**src/rtl/mem_arbiter_if.sv**
```systemverilog
// Bundle of the core-side request/response signals and the shared RAM port
// seen by mem_arbiter. The arbiter uses the slave view; the core/RAM side
// (or a testbench) uses the master view.
interface mem_arbiter_if;
  // instruction-fetch request
  logic        iREN;
  logic [31:0] iaddr;
  // data request
  logic        dREN;
  logic        dWEN;
  logic [31:0] daddr;
  logic [31:0] dstore;
  // responses to the core
  logic        iwait;
  logic        dwait;
  logic [31:0] iload;
  logic [31:0] dload;
  // shared RAM port
  logic        ramREN;
  logic        ramWEN;
  logic [31:0] ramaddr;
  logic [31:0] ramstore;
  logic [31:0] ramload;
  logic        ramready;
  // error status
  logic        memerr;

  modport slave (
    input  iREN, iaddr, dREN, dWEN, daddr, dstore, ramload, ramready,
    output iwait, dwait, iload, dload, ramREN, ramWEN, ramaddr, ramstore, memerr
  );

  modport master (
    output iREN, iaddr, dREN, dWEN, daddr, dstore, ramload, ramready,
    input  iwait, dwait, iload, dload, ramREN, ramWEN, ramaddr, ramstore, memerr
  );
endinterface

```
**src/rtl/mem_arbiter.sv**
```systemverilog
// Single-port RAM arbiter for one MIPS core: serialises instruction fetch and
// data accesses onto one RAM port with data priority, a starvation limit that
// forces an instruction grant, and an access timeout that returns ERRWORD and
// sets a sticky error flag.
module mem_arbiter #(
  parameter int unsigned MAX_STARVE = 3,
  parameter int unsigned TIMEOUT    = 64,
  parameter logic [31:0] ERRWORD    = 32'hBAD1BAD1
) (
  input logic          CLK,
  input logic          RST,
  mem_arbiter_if.slave bus
);

  localparam int unsigned DW = 32;
  localparam int unsigned SW = (MAX_STARVE > 0) ? $clog2(MAX_STARVE + 1) : 1;
  localparam int unsigned TW = (TIMEOUT > 1) ? $clog2(TIMEOUT) : 1;

  localparam logic [SW-1:0] STARVE_MAX = SW'(MAX_STARVE);
  localparam logic [TW-1:0] TMO_LAST   = TW'(TIMEOUT - 1);

  typedef enum logic [1:0] {
    ST_IDLE = 2'd0,
    ST_IACC = 2'd1,
    ST_DACC = 2'd2
  } state_e;

  state_e        state_q,    state_d;
  logic [SW-1:0] starve_q,   starve_d;
  logic [TW-1:0] tmo_q,      tmo_d;
  logic          memerr_q,   memerr_d;
  logic          ren_q,      ren_d;
  logic          wen_q,      wen_d;
  logic [DW-1:0] addr_q,     addr_d;
  logic [DW-1:0] store_q,    store_d;

  logic          d_req_c;
  logic          i_forced_c;
  logic          tmo_hit_c;
  logic          iwait_c;
  logic          dwait_c;
  logic [DW-1:0] iload_c;
  logic [DW-1:0] dload_c;

  // Request decode: a data request wins unless the fetch has waited too long.
  always_comb begin
    d_req_c    = bus.dREN | bus.dWEN;
    i_forced_c = bus.iREN && (starve_q == STARVE_MAX);
    tmo_hit_c  = (tmo_q == TMO_LAST) && !bus.ramready;
  end

  // Next-state logic and the combinational completion outputs.
  always_comb begin
    state_d  = state_q;
    starve_d = starve_q;
    tmo_d    = tmo_q;
    memerr_d = memerr_q;
    ren_d    = ren_q;
    wen_d    = wen_q;
    addr_d   = addr_q;
    store_d  = store_q;
    iwait_c  = 1'b1;
    dwait_c  = 1'b1;
    iload_c  = '0;
    dload_c  = '0;

    unique case (state_q)
      ST_IDLE: begin
        tmo_d = '0;
        if (d_req_c && !i_forced_c) begin
          state_d = ST_DACC;
          addr_d  = bus.daddr;
          store_d = bus.dstore;
          // A simultaneous read+write request is a write.
          wen_d   = bus.dWEN;
          ren_d   = !bus.dWEN;
          // Cannot overflow: at STARVE_MAX with iREN high the fetch is granted.
          if (bus.iREN) starve_d = starve_q + SW'(1);
          else          starve_d = '0;
        end else if (bus.iREN) begin
          state_d  = ST_IACC;
          addr_d   = bus.iaddr;
          ren_d    = 1'b1;
          wen_d    = 1'b0;
          starve_d = '0;
        end else begin
          starve_d = '0;
        end
      end

      ST_IACC, ST_DACC: begin
        if (bus.ramready || tmo_hit_c) begin
          if (state_q == ST_IACC) begin
            iwait_c = 1'b0;
            iload_c = bus.ramready ? bus.ramload : ERRWORD;
          end else begin
            dwait_c = 1'b0;
            if (!bus.ramready) dload_c = ERRWORD;
            else if (wen_q)    dload_c = '0;
            else               dload_c = bus.ramload;
          end
          if (tmo_hit_c) memerr_d = 1'b1;
          state_d = ST_IDLE;
          ren_d   = 1'b0;
          wen_d   = 1'b0;
          tmo_d   = '0;
        end else begin
          tmo_d = tmo_q + TW'(1);
        end
      end

      default: begin
        state_d = ST_IDLE;
        ren_d   = 1'b0;
        wen_d   = 1'b0;
        tmo_d   = '0;
      end
    endcase
  end

  // State and RAM-port registers with synchronous reset.
  always_ff @(posedge CLK) begin
    if (RST) begin
      state_q  <= ST_IDLE;
      starve_q <= '0;
      tmo_q    <= '0;
      memerr_q <= 1'b0;
      ren_q    <= 1'b0;
      wen_q    <= 1'b0;
      addr_q   <= '0;
      store_q  <= '0;
    end else begin
      state_q  <= state_d;
      starve_q <= starve_d;
      tmo_q    <= tmo_d;
      memerr_q <= memerr_d;
      ren_q    <= ren_d;
      wen_q    <= wen_d;
      addr_q   <= addr_d;
      store_q  <= store_d;
    end
  end

  // Drive the interface: RAM side straight from registers, core side from the
  // completion decode so a ready RAM releases the stall in the same cycle.
  always_comb begin
    bus.ramREN   = ren_q;
    bus.ramWEN   = wen_q;
    bus.ramaddr  = addr_q;
    bus.ramstore = store_q;
    bus.memerr   = memerr_q;
    bus.iwait    = iwait_c;
    bus.dwait    = dwait_c;
    bus.iload    = iload_c;
    bus.dload    = dload_c;
  end

endmodule

```
**src/flat_wrapper.sv**
```systemverilog
// flat-port wrapper written by rule: the top's interface ports become plain ports
module mem_arbiter_flat 
#(
  parameter int unsigned MAX_STARVE = 3,
  parameter int unsigned TIMEOUT    = 64,
  parameter logic [31:0] ERRWORD    = 32'hBAD1BAD1
)
  (CLK, RST, bus_iREN, bus_iaddr, bus_dREN, bus_dWEN, bus_daddr, bus_dstore, bus_ramload, bus_ramready, bus_iwait, bus_dwait, bus_iload, bus_dload, bus_ramREN, bus_ramWEN, bus_ramaddr, bus_ramstore, bus_memerr);
  mem_arbiter_if bus_i ();
  input logic CLK;
  input logic RST;
  input wire logic [$bits(bus_i.iREN)-1:0] bus_iREN;
  input wire logic [$bits(bus_i.iaddr)-1:0] bus_iaddr;
  input wire logic [$bits(bus_i.dREN)-1:0] bus_dREN;
  input wire logic [$bits(bus_i.dWEN)-1:0] bus_dWEN;
  input wire logic [$bits(bus_i.daddr)-1:0] bus_daddr;
  input wire logic [$bits(bus_i.dstore)-1:0] bus_dstore;
  input wire logic [$bits(bus_i.ramload)-1:0] bus_ramload;
  input wire logic [$bits(bus_i.ramready)-1:0] bus_ramready;
  output wire logic [$bits(bus_i.iwait)-1:0] bus_iwait;
  output wire logic [$bits(bus_i.dwait)-1:0] bus_dwait;
  output wire logic [$bits(bus_i.iload)-1:0] bus_iload;
  output wire logic [$bits(bus_i.dload)-1:0] bus_dload;
  output wire logic [$bits(bus_i.ramREN)-1:0] bus_ramREN;
  output wire logic [$bits(bus_i.ramWEN)-1:0] bus_ramWEN;
  output wire logic [$bits(bus_i.ramaddr)-1:0] bus_ramaddr;
  output wire logic [$bits(bus_i.ramstore)-1:0] bus_ramstore;
  output wire logic [$bits(bus_i.memerr)-1:0] bus_memerr;
  assign bus_i.iREN = bus_iREN;
  assign bus_i.iaddr = bus_iaddr;
  assign bus_i.dREN = bus_dREN;
  assign bus_i.dWEN = bus_dWEN;
  assign bus_i.daddr = bus_daddr;
  assign bus_i.dstore = bus_dstore;
  assign bus_i.ramload = bus_ramload;
  assign bus_i.ramready = bus_ramready;
  assign bus_iwait = bus_i.iwait;
  assign bus_dwait = bus_i.dwait;
  assign bus_iload = bus_i.iload;
  assign bus_dload = bus_i.dload;
  assign bus_ramREN = bus_i.ramREN;
  assign bus_ramWEN = bus_i.ramWEN;
  assign bus_ramaddr = bus_i.ramaddr;
  assign bus_ramstore = bus_i.ramstore;
  assign bus_memerr = bus_i.memerr;
  mem_arbiter #(.MAX_STARVE(MAX_STARVE), .TIMEOUT(TIMEOUT), .ERRWORD(ERRWORD)) u_core (.CLK(CLK), .RST(RST), .bus(bus_i));
endmodule
```
**config.mk**
```make
export PLATFORM = ihp-sg13g2
export DESIGN_NAME = mem_arbiter_flat
export DESIGN_NICKNAME = d
export VERILOG_FILES = /design/src/rtl/mem_arbiter_if.sv /design/src/rtl/mem_arbiter.sv /design/src/flat_wrapper.sv
export SDC_FILE = /design/constraint.sdc
export NUM_CORES = 1
export LEC_CHECK = 0
export ABC_AREA = 1
export ABC_CLOCK_PERIOD_IN_PS = 1080
export BUFFER_PORTS_ARGS = -buffer_cell sg13g2_buf_4
export CAP_MARGIN = 30
export CORE_AREA = 18 18 239 132
export CTS_CLUSTER_DIAMETER = 100
export CTS_CLUSTER_SIZE = 7
export DETAILED_ROUTE_END_ITERATION = 10
export DIE_AREA = 0 0 257 150
export SLEW_MARGIN = 20
export SYNTH_ARGS = -nofsm -noshare
export SYNTH_HDL_FRONTEND = slang
export SYNTH_SLANG_ARGS = --single-unit
```
**constraint.sdc**
```tcl
create_clock -name CLK -period 1.08 [get_ports CLK]
set_input_delay 0.054 -clock CLK [delete_from_list [all_inputs] [get_ports CLK]]
set_output_delay 0.054 -clock CLK [all_outputs]
set_load 0.05 [all_outputs]
```
==> Word-level counts from Yosys, hierarchy flattened <==
Index checks and enable logic that the tools add are counted.
{ "word_totals": {"reg_bits": 77, "in_bits": 134, "out_inout_bits": 133, "word_cells": 63} }
{ "classes": {"addsub": 2, "n_eq_ne": 6, "mux": 30, "bitwise_logic": 2, "reduce_logical": 15} }
{ "op_table": {"columns": ["op", "count"], "rows": [
  ["two-way mux 32 bit", 11],
  ["two-way mux 1 bit", 11],
  ["two-way mux 2 bit", 5],
  ["adder 6 x 1 -> 6 bit, second input constant", 1],
  ["== test 6 bit, second input constant", 1],
  ["AND reduction 2 bit", 3],
  ["== test 2 bit, second input constant", 2],
  ["one-hot mux 1 bit (2 select lines)", 2],
  ["one-hot mux 2 bit (2 select lines)", 1],
  ["logical AND 1 bit", 3],
  ["zero test 1 bit", 3],
  ["!= test 3 x 2 -> 1 bit, second input constant", 1],
  ["AND reduction 3 bit", 1],
  ["OR reduction 3 bit", 1],
  ["adder 2 x 1 -> 2 bit, second input constant", 1],
  ["== test 2 x 1 -> 1 bit, second input constant", 1],
  ["zero test 2 bit", 1],
  ["!= test 2 x 1 -> 1 bit, second input constant", 1],
  ["nonzero test 2 bit", 1],
  ["OR reduction 2 bit", 1],
  ["logical OR 1 bit", 1],
  ["inverter 1 bit", 1],
  ["bitwise OR 1 bit", 1]
]} }

==> Longest topological paths before layout <==
Gate-level depths: netlist of the first run.
{ "depth": {"ltp_word": 6, "depth_mapped": 10, "mapped_depth_nobuf": 7} }

==> Worst setup path before layout of the first run <==
OpenSTA, ideal clock, no wires.
{ "synth_path": {"path_kind": "reg2out", "start": "register u_core.wen_q, in the netlist u_core.bus.ramWEN", "end": "output port bus_dload[10]", "arrival_time_ns": 1.259, "t_required_ns": 1.026, "slack_ns": -0.233, "stages_incl_launch_ff": 5, "path_buffers": 1, "path_cell_list": "dfrbpq_1 inv_1 nand2_1 buf_1 nor3_1"} }
{ "synth_between": {"elab_chain_len": 5} }
{ "synth_lines": {"columns": ["element", "line_no", "source"], "rows": [
  ["from (decl)", "mem_arbiter.sv:33", "logic wen_q, wen_d;"],
  ["from (signal assigned)", "mem_arbiter.sv:138", "wen_q <= wen_d;"],
  ["two-way mux 32 bit", "mem_arbiter.sv:99", "else if (wen_q) dload_c = '0;"],
  ["two-way mux 32 bit", "mem_arbiter.sv:98", "if (!bus.ramready) dload_c = ERRWORD;"],
  ["two-way mux 32 bit", "mem_arbiter.sv:93", "if (state_q == ST_IACC) begin"],
  ["two-way mux 32 bit", "mem_arbiter.sv:92", "if (bus.ramready || tmo_hit_c) begin"],
  ["two-way mux 32 bit", "mem_arbiter.sv:67", "unique case (state_q)"],
  ["to (decl)", "flat_wrapper.sv:23", "output wire logic [$bits(bus_i.dload)-1:0] bus_dload;"]
]} }
No other way between the ends.

==> Worst setup path in the final report of the first run <==
{ "layout_path": {"start": "register u_core.tmo_q[0]", "end": "output port bus_iload[23]"} }
{ "layout_between": {"elab_chain_len": 5} }
{ "layout_lines": {"columns": ["element", "line_no", "source"], "rows": [
  ["from (decl)", "mem_arbiter.sv:30", "logic [TW-1:0] tmo_q, tmo_d;"],
  ["from (signal assigned)", "mem_arbiter.sv:135", "tmo_q <= tmo_d;"],
  ["== test 6 bit", "mem_arbiter.sv:49", "tmo_hit_c = (tmo_q == TMO_LAST) && !bus.ramready;"],
  ["logical AND 1 bit", "mem_arbiter.sv:49", null],
  ["logical OR 1 bit", "mem_arbiter.sv:92", null],
  ["two-way mux 32 bit", "mem_arbiter.sv:92", null],
  ["two-way mux 32 bit", "mem_arbiter.sv:67", null],
  ["to (decl)", "flat_wrapper.sv:22", "output wire logic [$bits(bus_i.iload)-1:0] bus_iload;"]
]} }
No other way between the ends.

==> flow_summary.yaml, run 1 <==
floorplanning:
  boundaryPins: 267
  start_util: 0.318
  die_w_um: 257
  tap_cells: 0
  placementRows: 29
  die_area_um2: 38600
  fp.dieH_um: 150
  core_area_um2: 24200
sta:
  fin_skew_ps: 3.28
  slew_headroom: 0.879
  fmax_mhz: 756
  period_minus_slack_ps: 1320
  period_share: 1.22
  setup_viol: 89
  setup_ws_ps: -243
  slew_violations: 0
  worst_pin_slew_ps: 303
  fanout_violations: 1
  rsz0062_at_grt: "true"
  hold_slack_ps: -15.7
  hold_violations: 1
cells_and_area:
  final_nets: 1194
  n_antenna_cell: 0
  drive_gt1_frac: 0.449
  syn2layout_area_growth_pct: 123
  instances_no_fill: 1061
critical_path:
  reg2regPathDepth: 10
  r2r_end: "u_core.bus.ramstore[31]"
  arrival_ps: 1270
  critPathLaunchType: "flip-flop"
  end_kind: "output port"
  path_class: "flip-flop to output port"
  reg2reg_from: "u_core.state_q[0]"
  cp_max_fo: 8
  regToRegSetupSlack_ps: -130
  worstPathRequired_ps: 1030
  crit_chain: "nand2_2 > nor3_2 > nand3_1 > nand2_2 > nand2b_2 > buf_8 > a21oi_2 > buf_8"
  cpPeakStageDelay_ps: 190
  worst_path_max_delay_cell: "dfrbpq_2"
drt:
  vias: 5857
  postRouteAntennaNets: 0
  via_per_inst: 5.52
  drt_iter0_markers: 436
  wl_per_cell_um: 29.9
  dr.pass1.iters: 5
  drcViolationCount: 0
  finalWirelength_mm: 31.8
placement:
  port_buffers: 266
  dpl.hpwl_mm: 20.8
  dp_cells: 903
  place.gp.congestion: 0.501
grt:
  grt_max_degree: 17
  grt_pass1_vias: 5554
  grt-ovfl-total: 0
  grt_pass1_wl_mm: 41.8
  grt_util_all_layers: 0.0962
  antenna_found_initial: 0
logic_synthesis:
  synth_seq_cells: 77
  synth_area_per_cell_um2: 14.5
  synth_top_area_cell: "dfrbpq_1"
  ys_seq_area_frac: 0.491
  ys_types: 25
  yosys-top-cells-area: "dfrbpq_1 (49%), a21oi_1 (16%), o21ai_1 (7.7%), inv_1 (5.3%), nor3_1 (3.9%)"
  ys_warn_count: 1
  syn_area_um2: 7680
  synth_top_area_frac: 0.491
  synthCells: 528
worst_hold_path:
  whs_path_depth: 3
  hold_path_end: "u_core.bus.ramaddr[30]"
  hp-class: "input port to flip-flop"
  hp-start: "bus_iaddr[30]"
power_and_ir_drop:
  power_density_nw_per_um2: 624
  clkPwrFrac: 0.299
  ir_drop_uv: 9980
  power.switching_w: 0.00266
  pwr-share-comb: 0.292
  power.leakage_nw: 676
  seqPwrFrac: 0.408
  internal_power_w: 0.00800
  switching_share: 0.250
clocking:
  cts_tree: "done"
  cts_buffers: 17
  clock-sinks: 77
  clock_path_buffers: 2
  clk_pin_slew_ps: 30
  clk_latency_ps: 290
  clock_tree.root_cell: "buf_8"
  htree_levels: 4
outcome:
  outcome: "complete, but fails checks"
  violations: "negative hold slack, max-fanout violations, negative setup slack"
run:
  drv_cap: 0
how the worst max path moves through the flow:
stage / start / end / slack [ps] / depth (start not counted)
final: u_core.tmo_q[0] / bus_iload[23] / -240 / 8
after global routing: u_core.tmo_q[0] / bus_iload[7] / -340 / 8
after CTS: u_core.tmo_q[0] / bus_iload[7] / -210 / 8
after detailed placement: u_core.state_q[1] / u_core.bus.ramaddr[26] / -5 / 7
after global placement: u_core.state_q[1] / u_core.bus.ramaddr[13] / 10 / 7
after floorplan: u_core.tmo_q[0] / bus_dload[15] / -90 / 8
cells in the mapped netlist, drive strengths merged:
library cell  instances
dfrbpq               77
nor3                 34
inv                  79
a21oi               142
tiehi                 1
nand2                44
nor2b                 1
a21o                  1
o21ai                65
nand2b                2
nor2                 30
and2                  1
buf                  44
nand3                 7
cell families after synthesis:
group           count (synthesis)  share of synthesized area
other cells                     1                   0.000945
buf+inv                       123                      0.127
compound gates                208                      0.253
flops                          77                      0.491
simple gates                  119                      0.128
cell usage in the layout, fill, tap and decap left out, types with 2 or more instances in the layout:
cell type / Yosys / routed
buf_4: 2 / 209
dlygate4sd3_1: 0 / 98
a21oi_1: 132 / 94
buf_8: 6 / 90
tiehi: 1 / 77
inv_1: 75 / 74
dfrbpq_1: 77 / 72
o21ai_1: 65 / 65
a21oi_2: 10 / 48
buf_1: 20 / 48
nand2_1: 40 / 35
buf_16: 2 / 34
nor3_2: 1 / 30
nor2_2: 2 / 21
buf_2: 14 / 19
nand2_2: 4 / 9
nor2_1: 28 / 9
nand3_1: 7 / 7
dfrbpq_2: 0 / 5
inv_2: 3 / 4
nor3_1: 33 / 4
inv_4: 1 / 3
nand2b_2: 1 / 2
routing by layer:
metal,part of all wire,vias up,global-route usage,routed length (um)
Metal5,0.00044,-,0,14
Metal4,0.069,4,0.00826,2180
Metal3,0.34,276,0.120,10800
Metal2,0.59,2773,0.277,18700
Metal1,-,2804,-,-
worst max-delay path: cells and delay by family (launching register included):
kind | cells | cell delay, ps
flip-flops | 1 | 190
buffers and inverters | 2 | 230
AND/OR/NAND/NOR | 5 | 460
AO/OA/AOI/OAI | 1 | 90
cell type report:
class	instances	area, um2
Clock buffer	17	749
Clock inverter	3	16.3
Fill cell	1016	7060
Inverter	79	483
Multi-Input combinational cell	327	3440
Sequential cell	77	3780
Tie cell	77	559
Timing Repair Buffer	481	8070
state kept, by name (all words and copies together), names as in the netlist:
name and count:
u_core.bus.ramWEN 1, u_core.bus.ramREN 1, u_core.bus.ramaddr 32, u_core.bus.memerr 1
u_core.starve_q 2, u_core.state_q 2, u_core.bus.ramstore 32, u_core.tmo_q 6
power groups by stage:
stage	sequential (W)	combinational, W	clock, W
2_1_floorplan	0.00480	0.000732	0
3_3_place_gp	0.00436	0.00210	0
3_5_place_dp	0.00437	0.00211	0
4_1_cts	0.00434	0.00255	0.00325
5_1_grt	0.00437	0.00328	0.00337
6_report	0.00435	0.00312	0.00319
per-stage QoR:
stage               setup WS, ps  total power (W)   util  cell area (um2)  TNS, ps
floorplan                  -85.2          0.00553      -             8380    -1010
global placement            13.8          0.00646  0.514            12400        0
detailed placement         -4.77          0.00648  0.514            12400    -4.77
CTS                         -211           0.0101  0.662            16000    -9560
global route                -340           0.0110  0.708            17100   -21120
finish                      -243           0.0107  0.708            17100   -10560
repair_timing:
action                     CTS  global route
setup endpoints to repair   81           142
cloned                       0             0
hold endpoints to repair    71             1
hold buffers                97             1
pin swaps                    8            32
gates resized for setup    138           128
setup buffers               34            21
Power figures use the tool's default switching activity.
==> run 2: changes to the inputs <==
--- a/config.mk
+++ b/config.mk
@@ -6,7 +6,7 @@
 export NUM_CORES = 1
 export LEC_CHECK = 0
 export ABC_AREA = 1
-export ABC_CLOCK_PERIOD_IN_PS = 1080
+export ABC_CLOCK_PERIOD_IN_PS = 1400
 export BUFFER_PORTS_ARGS = -buffer_cell sg13g2_buf_4
 export CAP_MARGIN = 30
 export CORE_AREA = 18 18 239 132
==> constraint.sdc (replaced) <==
create_clock -name CLK -period 1.4 [get_ports CLK]
set_input_delay 0.07 -clock CLK [delete_from_list [all_inputs] [get_ports CLK]]
set_output_delay 0.07 -clock CLK [all_outputs]
set_load 0.05 [all_outputs]
==> flow_summary.yaml, run 2 (same netlist as run 1, synthesis figures left out) <==
cells_and_area:
  final_nets: 1152
  multi_input_comb_area_um2: 3050
  n_antenna_cell: 0
  most-common-layout-cells: "buf_4 (234), a21oi_1 (123), dlygate4sd3_1 (95)"
  area.sequential_um2: 3780
  syn2layout_area_growth_pct: 94.9
  final_core_utilization: 0.620
  final_common_cell: "buf_4"
  nFillCells: 1196
  drive_gt1_frac: 0.343
critical_path:
  path_class: "flip-flop to output port"
  cp.buffers_inverters: 2
  worst_path_max_delay_cell: "dfrbpq_2"
  arrival_ps: 1270
  crit_chain: "nand2_2 > nor3_2 > nand3_1 > nand2_2 > nand2b_2 > buf_8 > a21oi_2 > buf_8"
  cp_max_fo: 8
  worstPathRequired_ps: 1330
  end_kind: "output port"
  cpPeakStageDelay_ps: 190
  critPathLaunchType: "flip-flop"
  crit_family: "simple AND/OR/NAND/NOR gates"
grt:
  grt_pass1_wl_mm: 39.2
  antenna_found_initial: 0
  grt_max_degree: 17
  grt_pass1_vias: 5388
  grt_util_all_layers: 0.0901
  grt-ovfl-total: 0
drt:
  drt_iter0_markers: 297
  wl_per_cell_um: 26.4
  vias: 5305
  via_per_inst: 5.21
  postRouteAntennaNets: 0
  drcViolationCount: 0
  finalWirelength_mm: 26.9
  dr.pass1.iters: 5
floorplanning:
  die_area_um2: 38600
  die_w_um: 257
  tap_cells: 0
  core_area_um2: 24200
  fp.dieH_um: 150
  boundaryPins: 267
  start_util: 0.318
  placementRows: 29
sta:
  setup_tns_ps: 0
  fmax_mhz: 749
  period_minus_slack_ps: 1340
  fanout_violations: 1
  slew_headroom: 0.899
  fin_skew_ps: 4.10
  worst_pin_slew_ps: 253
  period_share: 0.954
  slew_violations: 0
  hold_violations: 0
  rsz0062_at_grt: "true"
  setup_viol: 0
clocking:
  clk_latency_ps: 290
  cts_buffers: 17
  htree_levels: 4
  clock_path_buffers: 2
  clk_pin_slew_ps: 30
  clock-sinks: 77
  clock_tree.root_cell: "buf_8"
  cts_tree: "done"
power_and_ir_drop:
  pwr-share-comb: 0.239
  clkPwrFrac: 0.321
  power.leakage_nw: 746
  ir_drop_uv: 13300
  seqPwrFrac: 0.439
  internal_power_w: 0.00577
  power_density_nw_per_um2: 509
  power.switching_w: 0.00186
  switching_share: 0.244
outcome:
  violations: "max-fanout violations"
  outcome: "complete, but fails checks"
worst_hold_path:
  hp-class: "input port to flip-flop"
placement:
  dpl.hpwl_mm: 20.8
  place.gp.congestion: 0.494
  port_buffers: 266
run:
  drv_cap: 0
[run 2: what timing repair did]
item                                   CTS  global route
hold buffers                            95             0
cloned                                   0             0
setup buffers                            6             4
resized for setup                        3            72
setup endpoints to repair               27            47
endpoints found under the hold margin   70             0
pin swaps                                2             3
[run 2: area by class of cell]
class | count | area share
clock buffers | 17 | 0.0501
clock inverters | 3 | 0.00109
inverters | 79 | 0.0295
multi-input cells | 327 | 0.204
flip-flops and latches | 77 | 0.252
tie cells | 77 | 0.0373
repair buffers | 439 | 0.426
[run 2: path summary, 6_finish.rpt]
kind	start	endpoint	slack (ps)	cells after the start
max	u_core.tmo_q[0]	bus_iload[16]	60	8
min	bus_iaddr[31]	u_core.bus.ramaddr[31]	20	3
max reg2reg	u_core.tmo_q[0]	u_core.bus.ramWEN	80	9
min reg2reg	u_core.bus.ramstore[26]	u_core.bus.ramstore[26]	290	2
[run 2: metal layers]
metal / track usage / wire length, um / share of wire / vias to the layer above
Metal2: 0.260 / 16700 / 0.62 / 2439
Metal3: 0.115 / 9170 / 0.34 / 158
Metal1: - / - / - / 2708
Metal5: 0 / 0 / 0 / -
Metal4: 0.00465 / 1030 / 0.038 / 0
[run 2: power groups by stage]
stage          registers [W]  logic [W]  clock network (W)
6_report             0.00335    0.00183            0.00245
5_1_grt              0.00336    0.00195            0.00258
4_1_cts              0.00335    0.00175            0.00250
3_5_place_dp         0.00337    0.00157                  0
3_3_place_gp         0.00336    0.00156                  0
2_1_floorplan        0.00370   0.000550                  0
[run 2: stage by stage]
stage	setup slack (ps)	total power (W)	std cells	instance area, um2	hold slack [ps]
final	64.4	0.00763	1019	15000	21.0
after floorplan	71.4	0.00425	604	8230	180
after global placement	253	0.00492	894	12100	241
after detailed placement	205	0.00494	894	12100	241
after CTS	6.02	0.00760	1015	14500	15.0
after global routing	-34.8	0.00789	1019	15000	18.1
[run 2: worst reg2reg max path, stage delays in order (launching register included)]
cell	delay, ps
dfrbpq_2	190
nand2_2	60
nor3_2	90
nand3_1	130
buf_2	110
nand2_1	60
nand2_2	60
nand2_1	40
a21oi_1	60
dlygate4sd3_1	380
